`config.mk`:
```
export PLATFORM = ihp-sg13g2
export DESIGN_NAME = prog_loader
export DESIGN_NICKNAME = d
export VERILOG_FILES = /design/src/rtl/prog_loader_pkg.sv /design/src/rtl/prog_loader_byte_to_word.sv /design/src/rtl/prog_loader.sv
export SDC_FILE = /design/constraint.sdc
export NUM_CORES = 1
export LEC_CHECK = 0
export BUFFER_PORTS_ARGS = -buffer_cell sg13g2_buf_1
export CORE_MARGIN = 35
export CORE_UTILIZATION = 40
export CTS_BUF_LIST = sg13g2_buf_16
export CTS_CLUSTER_DIAMETER = 150
export DETAILED_ROUTE_END_ITERATION = 10
export SLEW_MARGIN = 10
export SYNTH_ARGS = -nofsm -noshare
export SYNTH_HDL_FRONTEND = slang
export SYNTH_SLANG_ARGS = --single-unit
```
`constraint.sdc`:
```
create_clock -name clk -period 2.3 [get_ports clk]
set_input_delay 0.23 -clock clk [delete_from_list [all_inputs] [get_ports clk]]
set_output_delay 0.23 -clock clk [all_outputs]
set_load 0.05 [all_outputs]
```
`src/rtl/prog_loader_pkg.sv`:
```
// rtl/prog_loader_pkg.sv - shared types and constants for the boot program loader
package prog_loader_pkg;

    // Byte width of the host link and of every frame field
    localparam int BYTE_W = 8;

    // Default frame start marker
    localparam logic [BYTE_W-1:0] SYNC_BYTE_DEF = 8'hA5;

    // Loader sequencing states
    typedef enum logic [2:0] {
        ST_IDLE,
        ST_COUNT,
        ST_HI,
        ST_LO,
        ST_WRITE,
        ST_CHECK,
        ST_DONE
    } state_t;

endpackage

```
`src/rtl/prog_loader_byte_to_word.sv`:
```
// rtl/prog_loader_byte_to_word.sv - high-byte capture and running XOR checksum
module prog_loader_byte_to_word
    import prog_loader_pkg::*;
(
    input  logic                clk,
    input  logic                reset,
    input  logic                clr,
    input  logic                hi_en,
    input  logic                lo_en,
    input  logic [BYTE_W-1:0]   data,
    output logic [2*BYTE_W-1:0] word,
    output logic [BYTE_W-1:0]   chk
);

    logic [BYTE_W-1:0] hi_q;
    logic [BYTE_W-1:0] chk_q;

    // Hold the high byte until its partner arrives; fold every data byte into the checksum
    always_ff @(posedge clk or negedge reset) begin
        if (!reset) begin
            hi_q  <= '0;
            chk_q <= '0;
        end else if (clr) begin
            hi_q  <= '0;
            chk_q <= '0;
        end else if (hi_en) begin
            hi_q  <= data;
            chk_q <= chk_q ^ data;
        end else if (lo_en) begin
            chk_q <= chk_q ^ data;
        end
    end

    // The low byte is taken straight from the link so the word is ready on the LO handshake
    assign word = {hi_q, data};
    assign chk  = chk_q;

endmodule

```
`src/rtl/prog_loader.sv`:
```
// rtl/prog_loader.sv - framed byte stream to instruction RAM loader with CPU hold
module prog_loader
    import prog_loader_pkg::*;
#(
    parameter int                ADDR_W    = 8,
    parameter int                DATA_W    = 16,
    parameter logic [BYTE_W-1:0] SYNC_BYTE = SYNC_BYTE_DEF
) (
    input  logic               clk,
    input  logic               reset,
    input  logic               in_valid,
    input  logic [BYTE_W-1:0]  in_data,
    output logic               in_ready,
    output logic               ram_we,
    output logic [ADDR_W-1:0]  ram_addr,
    output logic [DATA_W-1:0]  ram_wdata,
    output logic               cpu_hold,
    output logic               busy,
    output logic               done,
    output logic               error
);

    state_t              state, state_d;
    logic [BYTE_W-1:0]   count_q, count_d;
    logic [ADDR_W-1:0]   addr_d;
    logic [DATA_W-1:0]   wdata_d;
    logic                we_d, hold_d, busy_d, done_d, error_d;
    logic                fire, is_sync;
    logic                clr, hi_en, lo_en;
    logic [2*BYTE_W-1:0] word;
    logic [BYTE_W-1:0]   chk;

    // The only cycle the loader refuses a byte is the RAM write cycle
    assign in_ready = (state != ST_WRITE);
    assign fire     = in_valid && in_ready;
    assign is_sync  = (in_data == SYNC_BYTE);

    prog_loader_byte_to_word u_b2w (
        .clk   (clk),
        .reset (reset),
        .clr   (clr),
        .hi_en (hi_en),
        .lo_en (lo_en),
        .data  (in_data),
        .word  (word),
        .chk   (chk)
    );

    // Next-state and next-output decode; every output is registered below
    always_comb begin
        state_d = state;
        count_d = count_q;
        addr_d  = ram_addr;
        wdata_d = ram_wdata;
        we_d    = 1'b0;
        hold_d  = cpu_hold;
        busy_d  = busy;
        done_d  = done;
        error_d = error;
        clr     = 1'b0;
        hi_en   = 1'b0;
        lo_en   = 1'b0;
        case (state)
            ST_IDLE, ST_DONE: begin
                if (fire && is_sync) begin
                    state_d = ST_COUNT;
                    busy_d  = 1'b1;
                    hold_d  = 1'b1;
                    done_d  = 1'b0;
                    error_d = 1'b0;
                    addr_d  = '0;
                    clr     = 1'b1;
                end
            end
            ST_COUNT: begin
                if (fire) begin
                    count_d = in_data;
                    state_d = (in_data == '0) ? ST_CHECK : ST_HI;
                end
            end
            ST_HI: begin
                if (fire) begin
                    hi_en   = 1'b1;
                    state_d = ST_LO;
                end
            end
            ST_LO: begin
                if (fire) begin
                    lo_en   = 1'b1;
                    wdata_d = DATA_W'(word);
                    we_d    = 1'b1;
                    state_d = ST_WRITE;
                end
            end
            ST_WRITE: begin
                addr_d  = ram_addr + ADDR_W'(1);
                count_d = count_q - BYTE_W'(1);
                state_d = (count_q == BYTE_W'(1)) ? ST_CHECK : ST_HI;
            end
            ST_CHECK: begin
                if (fire) begin
                    busy_d = 1'b0;
                    if (in_data == chk) begin
                        state_d = ST_DONE;
                        done_d  = 1'b1;
                        hold_d  = 1'b0;
                    end else begin
                        state_d = ST_IDLE;
                        error_d = 1'b1;
                    end
                end
            end
            default: state_d = ST_IDLE;
        endcase
    end

    // State, counters and registered outputs; reset leaves the CPU held
    always_ff @(posedge clk or negedge reset) begin
        if (!reset) begin
            state     <= ST_IDLE;
            count_q   <= '0;
            ram_addr  <= '0;
            ram_wdata <= '0;
            ram_we    <= 1'b0;
            cpu_hold  <= 1'b1;
            busy      <= 1'b0;
            done      <= 1'b0;
            error     <= 1'b0;
        end else begin
            state     <= state_d;
            count_q   <= count_d;
            ram_addr  <= addr_d;
            ram_wdata <= wdata_d;
            ram_we    <= we_d;
            cpu_hold  <= hold_d;
            busy      <= busy_d;
            done      <= done_d;
            error     <= error_d;
        end
    end

endmodule

```
Word level (Yosys, flattened, before mapping)

Cells that the tools add are included.

Bits of input ports: 11
Output and inout port bits: 30
Bits in registers: 56

Reductions and logical operators: 17
$add $sub $neg: 2
Muxes and demuxes: 36
Bitwise gates (word level): 1
Eq/ne operators: 17

Operator list:

| operator                                                            | number |
|---|---|
| 8-bit 2-to-1 mux                                                    | 7 |
| 8-bit one-hot mux with 2 select lines                               | 2 |
| 3-bit 2-to-1 mux                                                    | 8 |
| 3-bit one-hot mux with 6 select lines                               | 1 |
| 1-bit 2-to-1 mux                                                    | 14 |
| 2-bit inequality test (second input constant)                       | 7 |
| 3-bit == test (second input constant)                               | 3 |
| 8-bit by 1-bit adder with 8-bit output (second input constant)      | 1 |
| 8-bit by 1-bit == test with 1-bit output (second input constant)    | 1 |
| 8-bit == test                                                       | 1 |
| 8-bit == test (second input constant)                               | 1 |
| 8-bit zero test                                                     | 1 |
| 1-bit one-hot mux with 2 select lines                               | 4 |
| 4-bit AND reduction                                                 | 2 |
| 2-bit nonzero test                                                  | 4 |
| 8-bit by 1-bit subtractor with 8-bit output (second input constant) | 1 |
| 8-bit bitwise XOR                                                   | 1 |
| 3-bit by 2-bit == test with 1-bit output (second input constant)    | 2 |
| 2-bit AND reduction                                                 | 3 |
| 5-bit AND reduction                                                 | 1 |
| 3-bit by 1-bit == test with 1-bit output (second input constant)    | 1 |
| 3-bit zero test                                                     | 1 |
| 3-bit inequality test (second input constant)                       | 1 |
| 3-bit AND reduction                                                 | 1 |
| other kinds (3)                                                     | 4 |

Depth between registers and ports, before layout

Gate-level depths: netlist of the first run.

Depth in word-level cells: 7
Depth in mapped cells: 7
Gate-level depth less buffers: 6

Hierarchy

A second synthesis of the first run with hierarchy kept.

Cells, all modules: 303
Area, all modules: 5327.0 µm²

Modules (own cells, without submodules):

| module                   | cells an instance | times used | area each (µm²) |
|---|---|---|---|
| prog_loader              | 217               | 1          | 3828.3 |
| prog_loader_byte_to_word | 86                | 1          | 1498.7 |

Worst setup path before layout of the first run

OpenSTA, ideal clock, no wires.

Path type: input -> register
From: input port in_data[1]
To: register state[1]
Buffers on the path: 0
Setup time: 122 ps
Arrival: 1079 ps
Path slack: 1100 ps
Data required time: 2178 ps
Stages: 5
Cells stage by stage: or4_1 -> nor4_2 -> a21o_2 -> and2_2 -> mux2_1

Word-level cells in the longest chain between the ends: 4
Elaborated cells between the ends (all ways): 11
Classes of those cells: eq/ne (3); mux (5); reduce/logical (3)

RTL lines:

| element                                                                             | line               | text |
|---|---|---|
| start: declaration                                                                  | prog_loader.sv:12  | `input logic [BYTE_W-1:0] in_data,` |
| 8-bit == test (tied with other cells)                                               | prog_loader.sv:103 | `if (in_data == chk) begin` |
| 3-bit 2-to-1 mux (tied with other cells)                                            | prog_loader.sv:103 |  |
| 3-bit 2-to-1 mux (tied with other cells)                                            | prog_loader.sv:101 | `if (fire) begin` |
| 3-bit one-hot mux with 6 select lines / 5-bit AND reduction (equally long branches) | n/a                |  |
| end signal: assignment                                                              | prog_loader.sv:130 | `state <= state_d;` |
| end: declaration                                                                    | prog_loader.sv:23  | `state_t state, state_d;` |

Parallel ways exist; a longest one is shown, timed or not. The select of a mux whose other input is x is not followed.
A chain may end at the register's enable or synchronous reset.

Worst setup path in the final report of the first run

From: register state[2]
To: output port in_ready

Word-level cells in the longest chain between the ends: 1

RTL lines:

| element               | line              | text |
|---|---|---|
| 3-bit inequality test | prog_loader.sv:34 | `assign in_ready = (state != ST_WRITE);` |
| end: declaration      | prog_loader.sv:13 | `output logic in_ready,` |

No other way between the ends.

==> flow_metrics.env, run 1 <==
export IMPL_finalCriticalPeriod_ps=1440
export IMPL_routed_top_layer="Metal4"
export IMPL_grt_pass1_vias=2213
export IMPL_r2r_start="state[0]"
export IMPL_hp_class="input port to asynchronous set/reset pin"
export IMPL_fp_row_count=29
export IMPL_synth_top_area_share_pct=53.6
export IMPL_area_growth_pct=13.2
export IMPL_synth_distinct_cells=33
export IMPL_metal2_length_mm=4.84
export IMPL_vdd_ir_drop_max_mv=8.25
export IMPL_cp_start_kind="flop"
export IMPL_dieHeight_um=183
export IMPL_end_kind="primary output"
export IMPL_core_area_mm2=0.0124
export IMPL_grt_max_degree=9
export IMPL_wl_mm=9.08
export IMPL_p_leak_nw=442
export IMPL_grt_usage_pct=3.74
export IMPL_synthMostInstantiatedCell="dfrbpq_1"
export IMPL_ys_warn_count=1
export IMPL_die_w_um=183
export IMPL_tightest_slew_ps=462
export IMPL_worst_clock_skew_ps=4.17
export IMPL_fmax_mhz=692
export IMPL_cts_root_buf="buf_16"
export IMPL_worstPathArrival_ps=1210
export IMPL_cp_startpoint="state[2]"
export IMPL_antennaDiodeCount=0
export IMPL_avgViaCountPerCell=6.05
export IMPL_hpwl_mm=7.18
export IMPL_critPathKind="flop to primary output"
export IMPL_cts_max_level=3
export IMPL_synth_main_ff_cell="dfrbpq_1"
export IMPL_fin_nets=348
export IMPL_synthCells=278
export IMPL_drt_initial_drc_count=101
export IMPL_finalSetupViolCount=0
export IMPL_ctsHoldBuffers=0
export IMPL_yosys_top_cells_count="dfrbpq_1, nand2_1, nor2_1"
export IMPL_maxCapViolations=0
export IMPL_synthTopCellsByArea="dfrbpq_1, mux2_1, xor2_1, nand2_1, nor2_1"
export IMPL_start_util_pct=41.4
export IMPL_clockBufferDepth=2
export IMPL_post_cts_resized=0
export IMPL_cts_setup_buffers=0
export IMPL_status="finished clean"
export IMPL_ys_ff_latch=56
export IMPL_dr_pass1_iters=4
export IMPL_pin_count=41
export IMPL_taps=0
export IMPL_syn_area_mm2=0.00512
export IMPL_syn_avg_cell_area_um2=18.4
export IMPL_wl_metal4_um=43
export IMPL_finalMaxSlewViolations=0
export IMPL_ant_nets=0
export IMPL_via_count=2027
export IMPL_worst_ep_required_time_ps=2070
export IMPL_grt_pass1_wl_mm=14.5
export IMPL_route_metal3_wl_mm=4.20
export IMPL_syn_nets=289
export IMPL_drive_above_1_share_pct=4.78
export IMPL_gr_total_overflow=0
export IMPL_cts_buffers=9
export IMPL_place_congestion=0.489
export IMPL_fanout_violations=0
export IMPL_drc=0
export IMPL_slew_headroom_pct=81.6
export IMPL_dieArea_mm2=0.0335
export IMPL_power_density_mw_per_mm2=695
export IMPL_antenna_found_initial=0
export IMPL_post_route_period_util_pct=62.8
export IMPL_clock_sinks=56
export IMPL_wl_per_cell_um=27.1
export IMPL_rsz0062_at_grt="false"
export IMPL_yosysSeqAreaShare_pct=53.6
export IMPL_regToRegSetupSlack_ps=870
export IMPL_fin_total_pwr_mw=4.03
export IMPL_buffer_ports_inserted=40
export IMPL_finalHoldViolCount=0
export IMPL_clock_latency_ps=160
export IMPL_crit_fanout=8
export IMPL_path_clk_slew_ps=20
export IMPL_tritoncts="done"
export IMPL_setup_tns_ps=0
export IMPL_synth_top_cell_by_area="dfrbpq_1"
## final cells by class
cell class	instances	area, um2
flip-flops and latches	56	2740
inverters	16	87.1
repair buffers	60	435
clock buffers	9	408
multi-input cells	194	2120
fillers	724	6580
## kinds of logic after synthesis
| group | after synthesis | share of synthesized area [%] |
|---|---|---|
| and+or+nand+nor | 116 | 20.4 |
| AOI/OAI and AO/OA | 36 | 7.26 |
| muxes | 24 | 8.58 |
| buffers and inverters | 28 | 5.04 |
| xor gates and xnor gates | 18 | 5.11 |
| DFF | 56 | 53.6 |
## through the flow
stage	utilization (%)	instances	hold WS (ps)	area (um2)	setup slack (ps)
floorplan	-	278	277	5120	1100
global placement	43.5	326	278	5380	741
detailed placement	43.5	326	290	5380	674
CTS	46.8	335	288	5790	833
global route	46.8	335	300	5790	722
finish	46.8	335	294	5790	855
## routing by layer
metal | vias to the layer above | track usage, %
Metal3 | 10 | 6.31
Metal5 | - | 0
Metal2 | 908 | 8.90
Metal1 | 1109 | -
Metal4 | 0 | 0
## where the power goes
| part | internal [mW] | switching (mW) | total (mW) |
|---|---|---|---|
| clock network | 0.568 | 0.268 | 0.837 |
| logic | 0.434 | 0.686 | 1.12 |
| registers | 1.89 | 0.181 | 2.07 |
## cells in the final DEF, fill, tap and decap left out, types with 9 or more instances in the layout
master     n
o21ai_1   10
nand2_1   30
nand2b_1   9
nor2_1    25
a21oi_1   12
buf_1     60
mux2_1    22
dfrbpq_1  56
inv_1     16
xor2_1    17
nand3_1   10
buf_16     9
## path summary, 6_finish.rpt
path | endpoint | depth (start not counted)
max | in_ready | 5
min | cpu_hold | 1
max reg2reg | count_q[4] | 7
min reg2reg | error | 2
max in group asynchronous | u_b2w.chk[3] | 4
min in group clk | error | 2
## sequential cells by signal (all words and copies together), names as in the netlist
register,flops
ram_wdata,16
count_q,8
ram_addr,8
u_b2w.chk,8
u_b2w.hi_q,8
state,3
busy,1
cpu_hold,1
done,1
error,1
ram_we,1
## critical path, stage by stage (launching register included)
cell and delay (ps):
dfrbpq_1 230, buf_1 180, nand2b_1 100, nor2_1 190, inv_1 130, buf_1 210
(Power assumes the default switching activity.)
==> run 2, diff against run 1 <==
==> constraint.sdc (replaced) <==
create_clock -name clk -period 1.25 [get_ports clk]
set_input_delay 0.125 -clock clk [delete_from_list [all_inputs] [get_ports clk]]
set_output_delay 0.125 -clock clk [all_outputs]
set_load 0.05 [all_outputs]
==> flow_metrics.env, run 2 (synthesis results as in run 1) <==
export IMPL_crit_fanout=8
export IMPL_avgViaCountPerCell=5.84
export IMPL_layout_common_cells="buf_1, dfrbpq_1, nand2_1, nor2_1, mux2_1"
export IMPL_worst_ep_required_time_ps=1290
export IMPL_finalHoldViolCount=0
export IMPL_area_growth_pct=18.4
export IMPL_dr_pass1_iters=4
export IMPL_pin_count=41
export IMPL_wl_per_cell_um=26.2
export IMPL_worstPathArrival_ps=1190
export IMPL_antennaDiodeCount=0
export IMPL_cts_setup_buffers=0
export IMPL_antenna_found_initial=0
export IMPL_fill_cells=729
export IMPL_via_count=2127
export IMPL_ant_nets=0
export IMPL_multi_input_area_mm2=0.00212
export IMPL_dieArea_mm2=0.0335
export IMPL_cts_buffers=9
export IMPL_ctsHoldBuffers=0
export IMPL_timing_hold_ws_ps=236
export IMPL_cts_root_buf="buf_16"
export IMPL_clockBufferDepth=2
export IMPL_post_route_period_util_pct=92.1
export IMPL_setup_tns_ps=0
export IMPL_clock_sinks=56
export IMPL_fmax_mhz=868
export IMPL_crit_chain="xor2_1 -> nor4_2 -> and2_1 -> buf_2 -> nor2_1 -> mux2_1"
export IMPL_final_common_cell="buf_1"
export IMPL_end_kind="flop"
export IMPL_rsz0062_at_grt="false"
export IMPL_seq_area_mm2=0.00274
export IMPL_die_w_um=183
export IMPL_drt_initial_drc_count=101
export IMPL_slowest_stage="dfrbpq_1"
export IMPL_power_density_mw_per_mm2=1240
export IMPL_hpwl_mm=7.75
export IMPL_dieHeight_um=183
export IMPL_start_util_pct=41.4
export IMPL_placed_cells=355
export IMPL_grt_max_degree=9
export IMPL_grt_pass1_wl_mm=14.8
export IMPL_taps=0
export IMPL_drc=0
export IMPL_core_area_mm2=0.0124
export IMPL_finalNonFillerCells=364
export IMPL_cts_max_level=3
export IMPL_worst_clock_skew_ps=6.22
export IMPL_gr_total_overflow=0
export IMPL_clock_latency_ps=170
export IMPL_status="finished clean"
export IMPL_largest_register="ram_wdata"
export IMPL_tightest_slew_ps=300
export IMPL_path_clk_slew_ps=30
export IMPL_max_stage_delay_ps=260
export IMPL_maxCapViolations=0
export IMPL_critPathKind="flop to flop"
export IMPL_fanout_violations=0
export IMPL_place_congestion=0.496
export IMPL_finalMaxSlewViolations=0
export IMPL_finalCriticalPeriod_ps=1150
export IMPL_largest_reg_flops=16
export IMPL_wl_mm=9.53
export IMPL_cp_start_kind="flop"
export IMPL_tritoncts="done"
export IMPL_slew_headroom_pct=88.0
export IMPL_fp_row_count=29
export IMPL_hp_class="input port to flop"
export IMPL_grt_usage_pct=3.84
export IMPL_p_leak_nw=427
export IMPL_grt_pass1_vias=2265
export IMPL_fin_nets=377
export IMPL_drive_above_1_share_pct=8.24
export IMPL_vdd_ir_drop_max_mv=13.8
export IMPL_buffer_ports_inserted=40
export IMPL_finalSetupViolCount=0
run 2: cell types whose count changed in the layout (fill, tap and decap cells not counted), sizes merged:
cell,change
buf,+29
run 2: worst paths after layout:
check | start | to | slack (ps) | cells past startpoint
min in group asynchronous | reset | ram_wdata[2] | 270 | 2
worst max-delay path | state[1] | ram_addr[6] | 100 | 6
worst min register to register | error | error | 290 | 2
max in group asynchronous | reset | count_q[5] | 650 | 3
worst max register to register | state[1] | ram_addr[6] | 100 | 6
worst min-delay path | in_data[5] | u_b2w.hi_q[5] | 240 | 3
run 2: stage by stage:
step / total power, mW / cell area, um2 / setup slack, ps / utilization, %
2_1_floorplan: 5.43 / 5120 / 110 / -
3_3_place_gp: 5.95 / 5640 / 14.7 / 45.6
3_5_place_dp: 6.00 / 5640 / -15.2 / 45.6
4_1_cts: 7.56 / 6050 / 60.7 / 48.9
5_1_grt: 7.82 / 6060 / 14.7 / 49.0
6_report: 7.51 / 6060 / 98.3 / 49.0
run 2: metal layers:
layer | routed length (um) | track usage, %
Metal3 | 4260 | 6.42
Metal5 | 0 | 0
Metal2 | 5210 | 9.21
Metal4 | 59 | 0
run 2: worst max-delay path, delay by kind of cell (launching register included):
family / cells / cell delay, ps
xor gates and xnor gates: 1 / 150
buffers and inverters: 1 / 110
DFF: 1 / 260
muxes: 1 / 110
and+or+nand+nor: 3 / 400
run 2: final cells by class:
cell class / count / share of cell area [%]
Clock buffer: 9 / 6.74
Sequential cell: 56 / 45.3
Timing Repair Buffer: 89 / 11.5
Multi-Input combinational cell: 194 / 35.1
Inverter: 16 / 1.44
run 2: repair_timing:
action,4_1_cts,5_1_grt
gates resized for setup,0,2
hold endpoints to repair,0,0
endpoints found under the setup margin,0,2
run 2: report_power, final:
| part | internal [mW] | switching (mW) |
|---|---|---|
| clock network | 1.05 | 0.505 |
| logic | 0.846 | 1.29 |
| registers | 3.48 | 0.345 |
==> run 3, diff against run 2 <==
--- a/config.mk
+++ b/config.mk
@@ -6,6 +6,7 @@
 export NUM_CORES = 1
 export LEC_CHECK = 0
 export BUFFER_PORTS_ARGS = -buffer_cell sg13g2_buf_1
+export CORE_ASPECT_RATIO = 2
 export CORE_MARGIN = 35
 export CORE_UTILIZATION = 40
 export CTS_BUF_LIST = sg13g2_buf_16
==> constraint.sdc (replaced) <==
create_clock -name clk -period 1.09 [get_ports clk]
set_input_delay 0.109 -clock clk [delete_from_list [all_inputs] [get_ports clk]]
set_output_delay 0.109 -clock clk [all_outputs]
set_load 0.05 [all_outputs]
==> flow_metrics.env, run 3 (synthesis results as in run 1) <==
export IMPL_maxCapViolations=0
export IMPL_route_metal3_wl_mm=4.55
export IMPL_pin_count=41
export IMPL_status="complete, but fails checks"
export IMPL_largest_register="ram_wdata"
export IMPL_cts_buffers=9
export IMPL_cts_root_buf="buf_16"
export IMPL_largest_reg_flops=16
export IMPL_rr_endpoint="ram_addr[6]"
export IMPL_finalHoldViolCount=0
export IMPL_vdd_ir_drop_max_mv=20.1
export IMPL_tightest_slew_ps=281
export IMPL_area_growth_pct=36.2
export IMPL_ctsHoldBuffers=0
export IMPL_via_count=2478
export IMPL_wl_mm=11.0
export IMPL_start_util_pct=41.4
export IMPL_setup_ws_ps=-112
export IMPL_fin_nets=440
export IMPL_rr_worst_depth=6
export IMPL_die_w_um=150
export IMPL_grt_usage_pct=4.34
export IMPL_min_to="count_q[1]"
export IMPL_dieArea_mm2=0.0345
export IMPL_hp_start="in_data[1]"
export IMPL_ant_nets=0
export IMPL_clock_latency_ps=160
export IMPL_violations="setup timing"
export IMPL_fp_row_count=41
export IMPL_slew_headroom_pct=88.8
export IMPL_cts_max_level=3
export IMPL_drt_initial_drc_count=97
export IMPL_path_clk_slew_ps=20
export IMPL_finalSetupViolCount=24
export IMPL_fmax_mhz=832
export IMPL_layout_common_cells="buf_1, dfrbpq_1, nand2_1, mux2_1, buf_2"
export IMPL_critPathKind="input port to flop"
export IMPL_gr_total_overflow=0
export IMPL_final_area_mm2=0.00697
export IMPL_drive_above_1_share_pct=20.0
export IMPL_rsz0062_at_grt="true"
export IMPL_core_area_mm2=0.0123
export IMPL_antennaDiodeCount=0
export IMPL_fin_total_pwr_mw=9.16
export IMPL_taps=0
export IMPL_avgViaCountPerCell=5.71
export IMPL_fill_cells=696
export IMPL_worst_clock_skew_ps=3.96
export IMPL_grt_pass1_wl_mm=16.6
export IMPL_fanout_violations=0
export IMPL_metal2_length_mm=5.90
export IMPL_dr_pass1_iters=4
export IMPL_clock_sinks=56
export IMPL_cp_start_kind="input port"
export IMPL_place_congestion=0.507
export IMPL_hpwl_mm=8.61
export IMPL_power_density_mw_per_mm2=1310
export IMPL_crit_fanout=3
export IMPL_final_util_pct=56.5
export IMPL_dieHeight_um=230
export IMPL_r2r_start="state[1]"
export IMPL_buffer_ports_inserted=40
export IMPL_end_kind="flop"
export IMPL_post_route_period_util_pct=110
export IMPL_grt_pass1_vias=2487
export IMPL_antenna_found_initial=0
export IMPL_hp_class="input port to flop"
export IMPL_holdPathStages=4
export IMPL_clockBufferDepth=2
export IMPL_grt_max_degree=9
export IMPL_final_common_cell="buf_1"
export IMPL_tritoncts="done"
export IMPL_wl_per_cell_um=25.3
export IMPL_worstPathArrival_ps=1250
export IMPL_placed_area_mm2=0.00605
export IMPL_wl_metal4_um=536
export IMPL_p_leak_nw=381
export IMPL_setup_tns_ps=-904
export IMPL_worst_ep_required_time_ps=1130
export IMPL_finalMaxSlewViolations=0
export IMPL_drc=0
export IMPL_timing_hold_ws_ps=247
export IMPL_regToRegSetupSlack_ps=-90
export IMPL_finalCriticalPeriod_ps=1200
==> run 3: changes by cell type in the layout (fill, tap and decap cells not counted), sizes merged <==
| cell | change |
|---|---|
| inv | +7 |
| buf | +63 |
==> run 3: what timing repair did <==
action                                 in CTS  in global routing
pin swaps                                   9                 20
endpoints found under the hold margin       0                  0
resized for setup                          15                 44
setup buffers                               3                 12
setup endpoints to repair                  42                 46
==> run 3: routing by layer <==
metal   vias up  GRT usage (%)  part of all wire, %
Metal1     1313              -                    -
Metal2     1098           11.7                   54
Metal3       67           6.28                   41
Metal4        0              0                  4.9
Metal5        -              0                    0
==> run 3: area by class of cell <==
class	instances	area [um2]	area share (%)
Clock buffer	9	408	5.86
Multi-Input combinational cell	194	2250	32.2
Sequential cell	56	2750	39.5
Timing Repair Buffer	152	1440	20.6
Inverter	16	92.5	1.33
Clock inverter	7	38.1	0.547
==> run 3: metrics by stage <==
stage,instances,worst slack [ps]
after floorplan,278,-8.46
after global placement,404,-157
after detailed placement,404,-191
after CTS,423,-47.7
after global routing,434,-162
final,434,-112
==> run 3: where the power goes <==
part	total, mW	internal [mW]	switching, mW
registers	4.39	4.00	0.389
logic	2.97	1.30	1.67
clock network	1.81	1.22	0.587
total	9.16	6.52	2.65
==> run 3: critical path, cell delays in order <==
cell and delay [ps]:
buf_16 60, or4_1 270, nor4_2 150, a221oi_1 180, buf_1 130, buf_1 70
or3_1 140, mux2_1 130
==> run 3: how the worst max path moves through the flow <==
stage	cells after the start	slack [ps]	startpoint	to
after global routing	8	-160	in_data[6]	ram_addr[6]
after global placement	6	-160	in_data[1]	ram_addr[7]
after detailed placement	8	-190	in_data[1]	ram_addr[4]
final	8	-110	in_data[6]	ram_addr[6]
after CTS	6	-50	state[2]	ram_addr[4]
after floorplan	7	-8	state[2]	ram_wdata[1]
